File: src/rtl/reg_bank_write_arbiter.sv
// reg_bank_write_arbiter
// Owns the write side of a bank of 2**AW load-enabled registers.
// After reset it walks the bank once and clears every register. It then
// shares the single write bus between requesters A and B. Arbitration is
// round-robin, and each grant is acknowledged with a one-cycle pulse.
// Every output comes straight from a flop.
module reg_bank_write_arbiter #(
  parameter int DW = 4,
  parameter int AW = 2,
  localparam int N_REG = 2 ** AW
) (
  input  logic             clk,
  input  logic             rst_n,
  input  logic             req_a,
  input  logic [AW-1:0]    addr_a,
  input  logic [DW-1:0]    data_a,
  output logic             ack_a,
  input  logic             req_b,
  input  logic [AW-1:0]    addr_b,
  input  logic [DW-1:0]    data_b,
  output logic             ack_b,
  output logic [N_REG-1:0] load,
  output logic [DW-1:0]    bus_in,
  output logic             init_done,
  output logic             last_grant
);

  // Controller states. WRITE is the single cycle in which load/ack are high.
  localparam logic [1:0] ST_INIT  = 2'd0;
  localparam logic [1:0] ST_IDLE  = 2'd1;
  localparam logic [1:0] ST_WRITE = 2'd2;

  // The init counter runs one past the last register. That extra count
  // is the cycle that drops load and raises init_done.
  localparam logic [AW:0] INIT_END = (AW + 1)'(N_REG);

  logic [1:0]       r_state;
  logic [AW:0]      r_init_cnt;
  logic             r_rr_ptr;      // 0: A wins a tie, 1: B wins a tie
  logic [N_REG-1:0] r_load;
  logic [DW-1:0]    r_bus_in;
  logic             r_ack_a;
  logic             r_ack_b;
  logic             r_init_done;
  logic             r_last_grant;

  logic             w_grant_valid;
  logic             w_grant_b;     // 1 when B is this cycle's winner
  logic [AW-1:0]    w_win_addr;
  logic [DW-1:0]    w_win_data;

  function automatic logic [N_REG-1:0] onehot(input logic [AW-1:0] idx);
    logic [N_REG-1:0] v;
    v      = '0;
    v[idx] = 1'b1;
    return v;
  endfunction

  // Pick the winner among the live requests. B wins when it is the only
  // requester, or when both request and the round-robin pointer favours B.
  always_comb begin
    // NOTE: every signal gets a value before any branch, so no path leaves
    // one unassigned. An unassigned path would infer a latch.
    w_grant_valid = req_a | req_b;
    w_grant_b     = req_b & (~req_a | r_rr_ptr);
    w_win_addr    = addr_a;
    w_win_data    = data_a;
    if (w_grant_b) begin
      w_win_addr = addr_b;
      w_win_data = data_b;
    end
  end

  // Main sequencer: clear walk, then grant / write / idle. Reset is
  // synchronous, so it is sampled inside the clocked block.
  always_ff @(posedge clk) begin
    // NOTE: state is updated with non-blocking assignments only. Every
    // right-hand side then sees the values from before this edge.
    if (!rst_n) begin
      r_state      <= ST_INIT;
      r_init_cnt   <= '0;
      r_rr_ptr     <= 1'b0;
      r_load       <= '0;
      r_bus_in     <= '0;
      r_ack_a      <= 1'b0;
      r_ack_b      <= 1'b0;
      r_init_done  <= 1'b0;
      r_last_grant <= 1'b0;
    end else begin
      case (r_state)
        ST_INIT: begin
          // Requests are not looked at until the walk is complete.
          r_ack_a <= 1'b0;
          r_ack_b <= 1'b0;
          if (r_init_cnt == INIT_END) begin
            r_load      <= '0;
            r_init_done <= 1'b1;
            r_state     <= ST_IDLE;
          end else begin
            r_load     <= onehot(r_init_cnt[AW-1:0]);
            r_bus_in   <= '0;
            r_init_cnt <= r_init_cnt + (AW + 1)'(1);
          end
        end

        ST_IDLE: begin
          if (w_grant_valid) begin
            r_load       <= onehot(w_win_addr);
            r_bus_in     <= w_win_data;
            r_ack_a      <= ~w_grant_b;
            r_ack_b      <= w_grant_b;
            r_last_grant <= w_grant_b;
            // The loser of this grant gets priority on the next tie.
            r_rr_ptr     <= ~w_grant_b;
            r_state      <= ST_WRITE;
          end else begin
            // bus_in keeps its last value while the bus is idle.
            r_load  <= '0;
            r_ack_a <= 1'b0;
            r_ack_b <= 1'b0;
          end
        end

        ST_WRITE: begin
          // The register captures at this edge. A request that is still
          // held is looked at again in the following IDLE cycle.
          r_load  <= '0;
          r_ack_a <= 1'b0;
          r_ack_b <= 1'b0;
          r_state <= ST_IDLE;
        end

        default: begin
          // An unreachable encoding restarts the clear walk.
          r_state    <= ST_INIT;
          r_init_cnt <= '0;
          r_load     <= '0;
          r_ack_a    <= 1'b0;
          r_ack_b    <= 1'b0;
        end
      endcase
    end
  end

  assign load       = r_load;
  assign bus_in     = r_bus_in;
  assign ack_a      = r_ack_a;
  assign ack_b      = r_ack_b;
  assign init_done  = r_init_done;
  assign last_grant = r_last_grant;

endmodule
File: config.mk
export PLATFORM = ihp-sg13g2
export DESIGN_NAME = reg_bank_write_arbiter
export DESIGN_NICKNAME = d
export VERILOG_FILES = /design/src/rtl/reg_bank_write_arbiter.sv
export SDC_FILE = /design/constraint.sdc
export NUM_CORES = 1
export LEC_CHECK = 0
export BUFFER_PORTS_ARGS = -buffer_cell sg13g2_buf_2
export CAP_MARGIN = 20
export CELL_PAD_IN_SITES_DETAIL_PLACEMENT = 1
export CELL_PAD_IN_SITES_GLOBAL_PLACEMENT = 2
export CORE_UTILIZATION = 34
export DETAILED_ROUTE_END_ITERATION = 7
export PLACE_DENSITY = 0.79
export SETUP_SLACK_MARGIN = 0.3
export SYNTH_ARGS = -nofsm -noshare
export SYNTH_HDL_FRONTEND = slang
export SYNTH_SLANG_ARGS = --single-unit
File: constraint.sdc
create_clock -name clk -period 1.1 [get_ports clk]
set_clock_uncertainty 0.15 [all_clocks]
set_input_delay 0.165 -clock clk [delete_from_list [all_inputs] [get_ports clk]]
set_output_delay 0.165 -clock clk [all_outputs]
set_load 0.05 [all_outputs]
After elaboration in Yosys (flattened, before gate mapping)
Cells that the tools add are included.

Register bits: 18. Input bits: 16. Output and inout port bits: 12.

Add/sub/neg operators: 1. Order comparisons: 4. Equal/unequal tests: 6. Mux-type cells: 17. Bitwise logic cells: 6. Reduce and logical (&&, ||, !) cells: 11.

Operators by type and width (count): 4-bit two-way mux (5); 4-bit one-hot mux with 2 select lines (2); 2-bit AND reduction (4); 2-bit by 3-bit < comparator with 1-bit output, second input constant (2); 2-bit two-way mux (3); 2-bit inequality test, second input constant (3); 2-bit one-hot mux with 3 select lines (1); 3-bit one-hot mux with 2 select lines (1); 3-bit AND reduction (2); 1-bit demux with 2-bit select (2); 2-bit by 1-bit >= comparator with 1-bit output, second input constant (2); 3-bit by 1-bit adder with 3-bit output, second input constant (1); 3-bit == test, second input constant (1); 3-bit two-way mux (1); 1-bit NOT (3); 2-bit by 1-bit == test with 1-bit output, second input constant (1); 2-bit == test, second input constant (1); 1-bit logical AND (2); 2-bit logical NOT (1); 1-bit two-way mux (2); 1-bit bitwise OR (2); 2-bit nonzero test (1); 2-bit OR reduction (1); 1-bit AND (1).

Logic depth before layout (Yosys ltp)
Gate-level depths: netlist of run 1.

Word-level depth: 10. Depth in mapped cells: 5. Mapped depth without buffers: 4.

Worst setup path before layout of run 1
Ideal clock, no wire load.

Path type: flip-flop to flip-flop. From: register r_state[0]. To: register r_load[1], in the netlist load[1]. Library setup time: 127 ps. Data arrival time: 738 ps. Setup slack: 86 ps. Cell stages (with the launch flop): 6. Period minus slack after synthesis: 1014 ps. Path through: dfrbpq_1 -> buf_8 -> nor2b_2 -> nand2_2 -> or2_1 -> o21ai_1.

Cells in the longest elaborated chain, start to end: 2. Elaborated cells on any way between the ends: 3.

Ends and longest elaborated chain: start, declared (RTL line 37) `logic [1:0] r_state;`; start signal, assigned (RTL line 80) `r_state <= ST_INIT;`; start signal, assigned (RTL line 98) `r_state <= ST_IDLE;`; start signal, assigned (RTL line 115) `r_state <= ST_WRITE;`; 2-bit by 1-bit == test with 1-bit output or 2-bit logical NOT (tied branches) (RTL line 90) `case (r_state)`; 4-bit one-hot mux with 2 select lines * (RTL line 90); end signal, assigned (RTL line 100) `r_load <= onehot(r_init_cnt[AW-1:0]);`; end signal, assigned (RTL line 108) `r_load <= onehot(w_win_addr);`; end, declared (RTL line 40) `logic [N_REG-1:0] r_load;`.

Mark *: on every way between the ends. The rest lies on a longest branch, timed or not. A chain may end at the register's enable or synchronous reset.

Worst setup path after layout of run 1
From: register r_init_cnt[1]. To: register r_bus_in[2], in the netlist bus_in[2].

Cells in the longest elaborated chain, start to end: 3.

Ends and longest elaborated chain: start, declared (RTL line 38) `logic [AW:0] r_init_cnt;`; start signal, assigned (RTL line 102) `r_init_cnt <= r_init_cnt + (AW + 1)'(1);`; 3-bit == test (RTL line 95) `if (r_init_cnt == INIT_END) begin`; 2-bit inequality test (no line); 3-bit AND reduction (no line); end signal, assigned (RTL line 109) `r_bus_in <= w_win_data;`; end, declared (RTL line 41) `logic [DW-1:0] r_bus_in;`.

No other way between the ends.

==> metrics.cfg, run 1 <==
[layout]
final_area_mm2=0.00268
layout-drive-gt1-share=0.347
area_growth_pct=48.1
fin_util=0.543
instances_no_fill=190
final_net_count=206
fillers=356
antenna_cells=0

[placed_design]
hpwlAfterDp_um=3180
dp_slack_ns=0.0479
placedCellCount=162
dpl_cell_area_mm2=0.00218
portBuffers=27
place_congestion=0.496

[critical_path]
setup.worst_path.class=flip-flop to flip-flop
path_max_fanout=4
setup.worst_path.end_class=flip-flop
r2r_slack_ns=0.09
start_kind=flip-flop
critPathRequiredTime_ns=1.03
cp_data_arrival_time_ns=0.94

[drt]
firstDrtPassIters=4
wire_per_inst_um=23.5
vias=980
drt_wl_total_um=4460
drtAntennaViolNets=0
drt_iter0_drc=67
vias_per_cell=5.16
drc=0

[timing]
relSlewSlack=0.930
period_needed_ns=1.01
timing.final.ws_setup_ns=0.0874
drv_fanout=0
worst_pin_slew_ns=0.175
post-route-period-util=0.921
fmax_ghz=0.988
setup_viol=0
hold_ws_ns=0.0340
drv_slew=0
rsz0062_at_grt=true
finalHoldViolCount=0
fin_setup_tns_ns=0

[clock_network]
clock_latency_ns=0.19
cts.sinks=18
cts.path.max_buffers=2
cts_tree=done
clk_pin_slew_ns=0.04
cts_max_level=2
cts_made_buffers=5
root_buffer=buf_4

[die]
die_h_um=108
coreArea_mm2=0.00493
num_rows=18
initial_utilization=0.367
taps=0
die_area_mm2=0.0117
io_pins=28
die_x_um=108

[synthesis]
synth-xor-area-share=0
yosys_register_bits=18
ys.flop_type=dfrbpq_1
yosysMostFrequentCell=dfrbpq_1
yosysSeqAreaShare=0.488
synth.area.mux_share=0.0301
yosysTopAreaCellShare=0.488
syn_area_per_cell_um2=16.2
synth_compound_area_frac=0.139
yosys.area_share.simple=0.271
netlist_area_mm2=0.00181
synthTopCellsByArea=dfrbpq_1 (49%), a21oi_1 (5.0%), nand3_1 (5.0%), nand2_1 (4.0%), nor2_1 (3.6%)
synth_top_area_cell=dfrbpq_1
synth_comb_area_leader=simple AND/OR/NAND/NOR gates
synthesis.instances=112
synth.distinct_cells=25
synth_warnings=1
yosys-top-cells-count=dfrbpq_1 (18), a21oi_1 (10), nand2_1 (10), nand3_1 (10), nor2_1 (9)

[global_routing]
overflow=0
grt_max_degree=8
grt_pass1_wl_um=6750
grt_usage=0.0562
antenna_found_initial=0
grt_pass1_vias=1033

[power]
power_frac_clock=0.191
leakagePower_nw=142
switchingPower_mw=0.402
p_per_area_mw_per_mm2=656
p_total_mw=1.76
swShare=0.229
p_comb_frac=0.238
irDropWorstVdd_mv=5.02
sequentialPowerShare=0.572
intPower_mw=1.36

[min_path]
hold_path.class=input pin to flip-flop

[flow_run]
maxCapViolations=0

[status]
status=complete, no violations

## area by class of cell
class / count / area [um2] / share of cell area
clock buffer: 5 / 72.6 / 0.0271
clock inverter: 2 / 10.9 / 0.00406
inverter: 5 / 27.2 / 0.0102
multi-input combinational: 83 / 835 / 0.311
sequential: 18 / 907 / 0.339
tie: 18 / 131 / 0.0487
timing repair buffer: 59 / 697 / 0.260
## path summary, 6_finish.rpt
check | startpoint | end | cells past startpoint
setup / recovery | r_init_cnt[1] | bus_in[2] | 4
hold / removal | rst_n | ack_a | 2
setup reg to reg | r_init_cnt[1] | bus_in[2] | 4
hold reg to reg | r_state[0] | r_state[0] | 1
## state kept, by name, indices dropped and copies added (netlist names)
name,count
bus_in,4
ack_b,1
r_state,2
r_rr_ptr,1
init_done,1
last_grant,1
ack_a,1
load,4
r_init_cnt,3
## power by group through the flow
stage | combinational, mW | clock (mW) | sequential [mW]
detailed placement | 0.304 | 0 | 0.998
CTS | 0.385 | 0.352 | 0.998
global route | 0.454 | 0.381 | 1.01
floorplan | 0.168 | 0 | 1.05
global placement | 0.302 | 0 | 0.996
finish | 0.418 | 0.335 | 1.01
## kinds of logic (layout without fill, tap and decap cells)
group	after synthesis	after routing
mux	3	3
buf+inv	10	71
other cells	1	18
flops	18	18
simple gates	55	55
compound gates	25	25
## metal layers
layer / track usage / routed length, um / up-vias
Metal2: 0.157 / 2660 / 432
Metal3: 0.0775 / 1710 / 14
Metal1: - / - / 534
Metal4: 0 / 94 / 0
Metal5: 0 / 0 / -
## layout by cell type (no fill, tap or decap), drive strengths merged
cell,n
buf,64
nor2b,6
o21ai,6
inv,7
nand2,11
nand4,2
nand2b,7
and3,1
and4,1
or2,3
tiehi,18
dfrbpq,18
nor4,1
a21oi,10
nor2,9
nand3,10
a21o,5
and2,4
a22oi,4
mux2,3
## what timing repair did
item                                    4_1_cts  5_1_grt
gates resized for setup                      45       10
gates cloned                                  0        0
endpoints found under the setup margin       30       30
setup buffers                                16        5
hold buffers                                  0        0
pin swaps                                    11        9
## worst max-delay path: stages (launching register included)
cell,delay (ns)
dfrbpq_2,0.19
nand2b_2,0.11
o21ai_1,0.12
and3_2,0.20
a21o_1,0.11
Note: power is estimated with default switching activity, not from simulation.
==> run 2: changes to the inputs <==
--- a/config.mk
+++ b/config.mk
@@ -5,11 +5,12 @@
 export SDC_FILE = /design/constraint.sdc
 export NUM_CORES = 1
 export LEC_CHECK = 0
-export BUFFER_PORTS_ARGS = -buffer_cell sg13g2_buf_2
+export BUFFER_PORTS_ARGS = -buffer_cell sg13g2_buf_4
 export CAP_MARGIN = 20
 export CELL_PAD_IN_SITES_DETAIL_PLACEMENT = 1
 export CELL_PAD_IN_SITES_GLOBAL_PLACEMENT = 2
 export CORE_UTILIZATION = 34
+export CTS_CLUSTER_SIZE = 7
 export DETAILED_ROUTE_END_ITERATION = 7
 export PLACE_DENSITY = 0.79
 export SETUP_SLACK_MARGIN = 0.3
==> run 2 against run 1 <==
- the flow now finishes with violations (negative setup slack)
- non-clock buffer count shrank 2
- routed wire length grew 6.4%
- setup slack lost 0.099 ns
- clock power is essentially flat
- flip-flop and latch count is the same
- via count grew 3.8%
- critical path type unchanged
- utilization grew 2.2 points
- combinational power grew 6.0%
- register-to-register slack lost 0.099 ns
- largest power group unchanged
- sequential share of layout area shrank 1.2 points
==> metrics.cfg, run 2 (same netlist as run 1, synthesis figures left out) <==
[layout]
layout-drive-gt1-share=0.410
final_area_mm2=0.00279
layout_commonest_cell=buf_4
area_growth_pct=54.2
final_net_count=204
antenna_cells=0
final_cell_mix=buf_4 (21), buf_1 (19), tiehi (18), dfrbpq_2 (16), buf_8 (15)

[global_routing]
grt_pass1_wl_um=6970
grt_pass1_vias=1049
grt_max_degree=9
antenna_found_initial=0
overflow=0
grt_usage=0.0579

[drt]
route.metal4.wl_um=125
dr_wl_metal3_um=1780
drt_iter0_drc=65
routed.top_layer=Metal4
drtAntennaViolNets=0
vias=1017
wl_metal2_um=2840
drt_wl_total_um=4750
vias_per_cell=5.41
drc=0
firstDrtPassIters=4
wire_per_inst_um=25.3

[placed_design]
hpwlAfterDp_um=3250
dpl_cell_area_mm2=0.00230
portBuffers=27
place_congestion=0.494

[status]
violations=negative setup slack
status=finished, violations left

[critical_path]
path_max_fanout=2
setup.worst_path.class=flip-flop to flip-flop
r2r_slack_ns=-0.01
critPathRequiredTime_ns=1.02
setup.worst_path.end_class=flip-flop
crit_chain=nand2b_1 > buf_1 > buf_1 > buf_1 > buf_1 > buf_1 > buf_2 > nand2_2 > a21oi_2
cp_common_cell=buf_1
crit_buf_inv=6
crit_family=buffers and inverters
slowest_delay_ns=0.20
cp_slowest_cell=dfrbpq_2
start_kind=flip-flop
cp_data_arrival_time_ns=1.03

[clock_network]
cts_max_level=2
holdBufCountCts=0
cts_made_buffers=5
cts.path.max_buffers=2
cts_tree=done
clk_pin_slew_ns=0.04
cts.sinks=18
clock_latency_ns=0.19
root_buffer=buf_4

[timing]
setup_viol=1
worst_pin_slew_ns=0.174
post-route-period-util=1.01
fmax_ghz=0.899
timing.final.ws_setup_ns=-0.0118
finalHoldViolCount=0
period_needed_ns=1.11
rsz0062_at_grt=true
drv_slew=0
relSlewSlack=0.931
drv_fanout=0

[die]
io_pins=28
die_h_um=108
num_rows=18
coreArea_mm2=0.00493
taps=0
initial_utilization=0.367
die_area_mm2=0.0117
die_x_um=108

[flow_run]
maxCapViolations=0

[power]
p_total_mw=1.79
p_per_area_mw_per_mm2=642
leakagePower_nw=139
irDropWorstVdd_mv=6.20

[min_path]
hold_path.class=input pin to flip-flop

## run 2: power breakdown
part / internal [mW] / switching, mW / total (mW)
combinational: 0.220 / 0.223 / 0.443
clock: 0.173 / 0.164 / 0.337
sequential: 0.976 / 0.0337 / 1.01
total: 1.37 / 0.421 / 1.79
## run 2: final timing paths
check / from / to / cells past startpoint
hold reg to reg: r_state[0] / r_state[0] / 1
hold / removal: rst_n / ack_a / 2
setup / recovery: r_init_cnt[1] / r_init_cnt[0] / 9
setup reg to reg: r_init_cnt[1] / r_init_cnt[0] / 9
## run 2: cell type report
type | instances | area, um2
flip-flops and latches | 18 | 911
fillers | 335 | 2140
tie cells | 18 | 131
multi-input cells | 83 | 849
inverters | 5 | 27.2
repair buffers | 57 | 787
clock inverters | 2 | 10.9
clock buffers | 5 | 72.6
## run 2: repair_timing
| item | in CTS | in global routing |
|---|---|---|
| endpoints found under the setup margin | 30 | 30 |
| resized for setup | 36 | 17 |
| pin swaps | 13 | 7 |
| setup buffers | 16 | 4 |
## run 2: stage by stage
stage / cells / setup slack, ns / util / hold slack, ns / TNS, ns
4_1_cts: 184 / 0.0698 / 0.548 / 0.0118 / 0
3_3_place_gp: 161 / 0.0858 / 0.467 / 0.129 / 0
3_5_place_dp: 161 / 0.0545 / 0.467 / 0.142 / 0
2_1_floorplan: 129 / 0.107 / - / 0.162 / 0
6_report: 188 / -0.0118 / 0.565 / 0.0170 / -0.0118
5_1_grt: 188 / -0.0840 / 0.565 / 0.0106 / -0.0840
## run 2: worst reg2reg max path, stage delays in order (launching register included)
cell	delay (ns)
dfrbpq_2	0.20
nand2b_1	0.08
buf_1	0.09
buf_1	0.09
buf_1	0.07
buf_1	0.06
buf_1	0.06
buf_2	0.07
nand2_2	0.05
a21oi_2	0.06
## run 2: metal layers
| metal | vias to the layer above | global-route usage |
|---|---|---|
| Metal5 | - | 0 |
| Metal4 | 0 | 0 |
| Metal3 | 20 | 0.0827 |
| Metal2 | 468 | 0.158 |
| Metal1 | 529 | - |
==> run 3: changes to the inputs <==
--- a/config.mk
+++ b/config.mk
@@ -12,6 +12,7 @@
 export CORE_UTILIZATION = 34
 export CTS_CLUSTER_SIZE = 7
 export DETAILED_ROUTE_END_ITERATION = 7
+export GPL_TIMING_DRIVEN = 0
 export PLACE_DENSITY = 0.79
 export SETUP_SLACK_MARGIN = 0.3
 export SYNTH_ARGS = -nofsm -noshare
==> run 3 against run 2 <==
- the flow still finishes with violations (negative setup slack)
- clock power shrank 1%
- non-clock buffer count increased by 11
- combinational power up 4%
- total power up 0.60%
- die area unchanged
- first-iteration DRC count shrank 20%
- maximum frequency grew 0.95%
- final cell count rose by 5.9%
- flip-flop and latch count stayed put
- highest routed layer unchanged
==> metrics.cfg, run 3 (same netlist as run 1, synthesis figures left out) <==
[timing]
timing.final.ws_setup_ns=-0.00128
rsz0062_at_grt=true
drv_slew=0
period_needed_ns=1.10
post-route-period-util=1.00
drv_fanout=0
finalHoldViolCount=0
setup_viol=1
worst_pin_slew_ns=0.179
fmax_ghz=0.908
relSlewSlack=0.929

[die]
io_pins=28
coreArea_mm2=0.00493
die_x_um=108
die_area_mm2=0.0117
die_h_um=108
initial_utilization=0.367
num_rows=18
taps=0

[clock_network]
clock_latency_ns=0.19
cts_max_level=2
clk_pin_slew_ns=0.04
root_buffer=buf_4
cts.sinks=18
cts_tree=done
cts_made_buffers=5
cts.path.max_buffers=2

[layout]
layout-drive-gt1-share=0.312
fin_util=0.589
antenna_cells=0
final_cell_mix=buf_1 (33), buf_4 (20), tiehi (18), buf_8 (13), dfrbpq_2 (13)
fillers=329
final_net_count=215
final_area_mm2=0.00291
area_growth_pct=60.7
layout_commonest_cell=buf_1

[global_routing]
grt_usage=0.0598
antenna_found_initial=0
grt_pass1_wl_um=7320
overflow=0
grt_pass1_vias=1101
grt_max_degree=9

[drt]
wire_per_inst_um=23.7
drt_wl_total_um=4730
drc=0
firstDrtPassIters=4
drt_iter0_drc=52
drtAntennaViolNets=0
vias=1041
vias_per_cell=5.23

[critical_path]
crit_chain=buf_8 > buf_16 > nor2b_2 > nand2_2 > buf_4 > a21oi_1 > a21o_1
critPathRequiredTime_ns=1.03
crit_buf_inv=3
slowest_delay_ns=0.19
setup.worst_path.class=flip-flop to flip-flop
path_max_fanout=5
cp_slowest_cell=dfrbpq_1
cp_data_arrival_time_ns=1.03
start_kind=flip-flop
crit_family=buffers and inverters
setup.worst_path.end_class=flip-flop

[placed_design]
hpwlAfterDp_um=3140
portBuffers=24
dpl_cell_area_mm2=0.00233
place_congestion=0.497

[status]
status=finished, violations left
violations=negative setup slack

[flow_run]
maxCapViolations=0

[power]
leakagePower_nw=132
p_per_area_mw_per_mm2=619
irDropWorstVdd_mv=5.07

[min_path]
hold_path.class=input pin to flip-flop

-- run 3: cell types whose count changed in the layout (fill, tap and decap cells not counted), moves of 3 or more --
cell	previous run	this run
dfrbpq_1	2	5
dfrbpq_2	16	13
buf_1	19	33
buf_2	7	3
nand2_1	5	10
nand2_2	6	1
buf_16	0	3
-- run 3: layout make-up --
class / instances / area [um2] / share of cell area
repair buffers: 63 / 842 / 0.290
clock inverters: 2 / 10.9 / 0.00375
flip-flops and latches: 18 / 905 / 0.311
tie cells: 18 / 131 / 0.0449
clock buffers: 5 / 72.6 / 0.0250
plain buffers: 5 / 102 / 0.0350
inverters: 5 / 27.2 / 0.00936
multi-input cells: 83 / 816 / 0.281
-- run 3: per-stage QoR --
stage / power [mW] / setup WS, ns / TNS, ns / instances / hold slack (ns)
detailed placement: 1.33 / -0.249 / -1.85 / 158 / 0.143
finish: 1.80 / -0.00128 / -0.00128 / 199 / 0.0772
global route: 1.88 / -0.0621 / -0.492 / 199 / 0.0767
CTS: 1.79 / 0.0199 / 0 / 194 / 0.0690
global placement: 1.32 / -0.0340 / -0.100 / 153 / 0.138
floorplan: 1.22 / 0.107 / 0 / 129 / 0.162
-- run 3: final timing paths --
check	start	end	slack (ns)	cells past startpoint
worst max-delay path	r_state[0]	bus_in[0]	-0.001	7
worst min-delay path	data_b[1]	bus_in[1]	0.08	4
worst max register to register	r_state[0]	bus_in[0]	-0.001	7
worst min register to register	init_done	init_done	0.16	2
-- run 3: timing repair --
item / in CTS / in global routing
gates resized for setup: 36 / 3
hold buffers: 1 / 0
endpoints found under the hold margin: 2 / 0
pin swaps: 10 / 4
endpoints found under the setup margin: 30 / 30
cloned: 0 / 0
setup buffers: 28 / 5
-- run 3: tightest hold or removal path, stage by stage --
cell	delay (ns)
buf_4	0.06
nand3_1	0.04
a21oi_1	0.05
a21o_1	0.07
-- run 3: where the power goes --
group / switching, mW / internal [mW]
clock network: 0.160 / 0.173
registers: 0.0340 / 0.974
logic: 0.222 / 0.238
-- run 3: per-layer routing --
layer   vias to the layer above  track usage  wire [um]  share of wire
Metal1                      553            -          -              -
Metal2                      478        0.159       2790           0.59
Metal3                       10       0.0889       1880           0.40
Metal4                        0            0         57          0.012
Metal5                        -            0          0              0
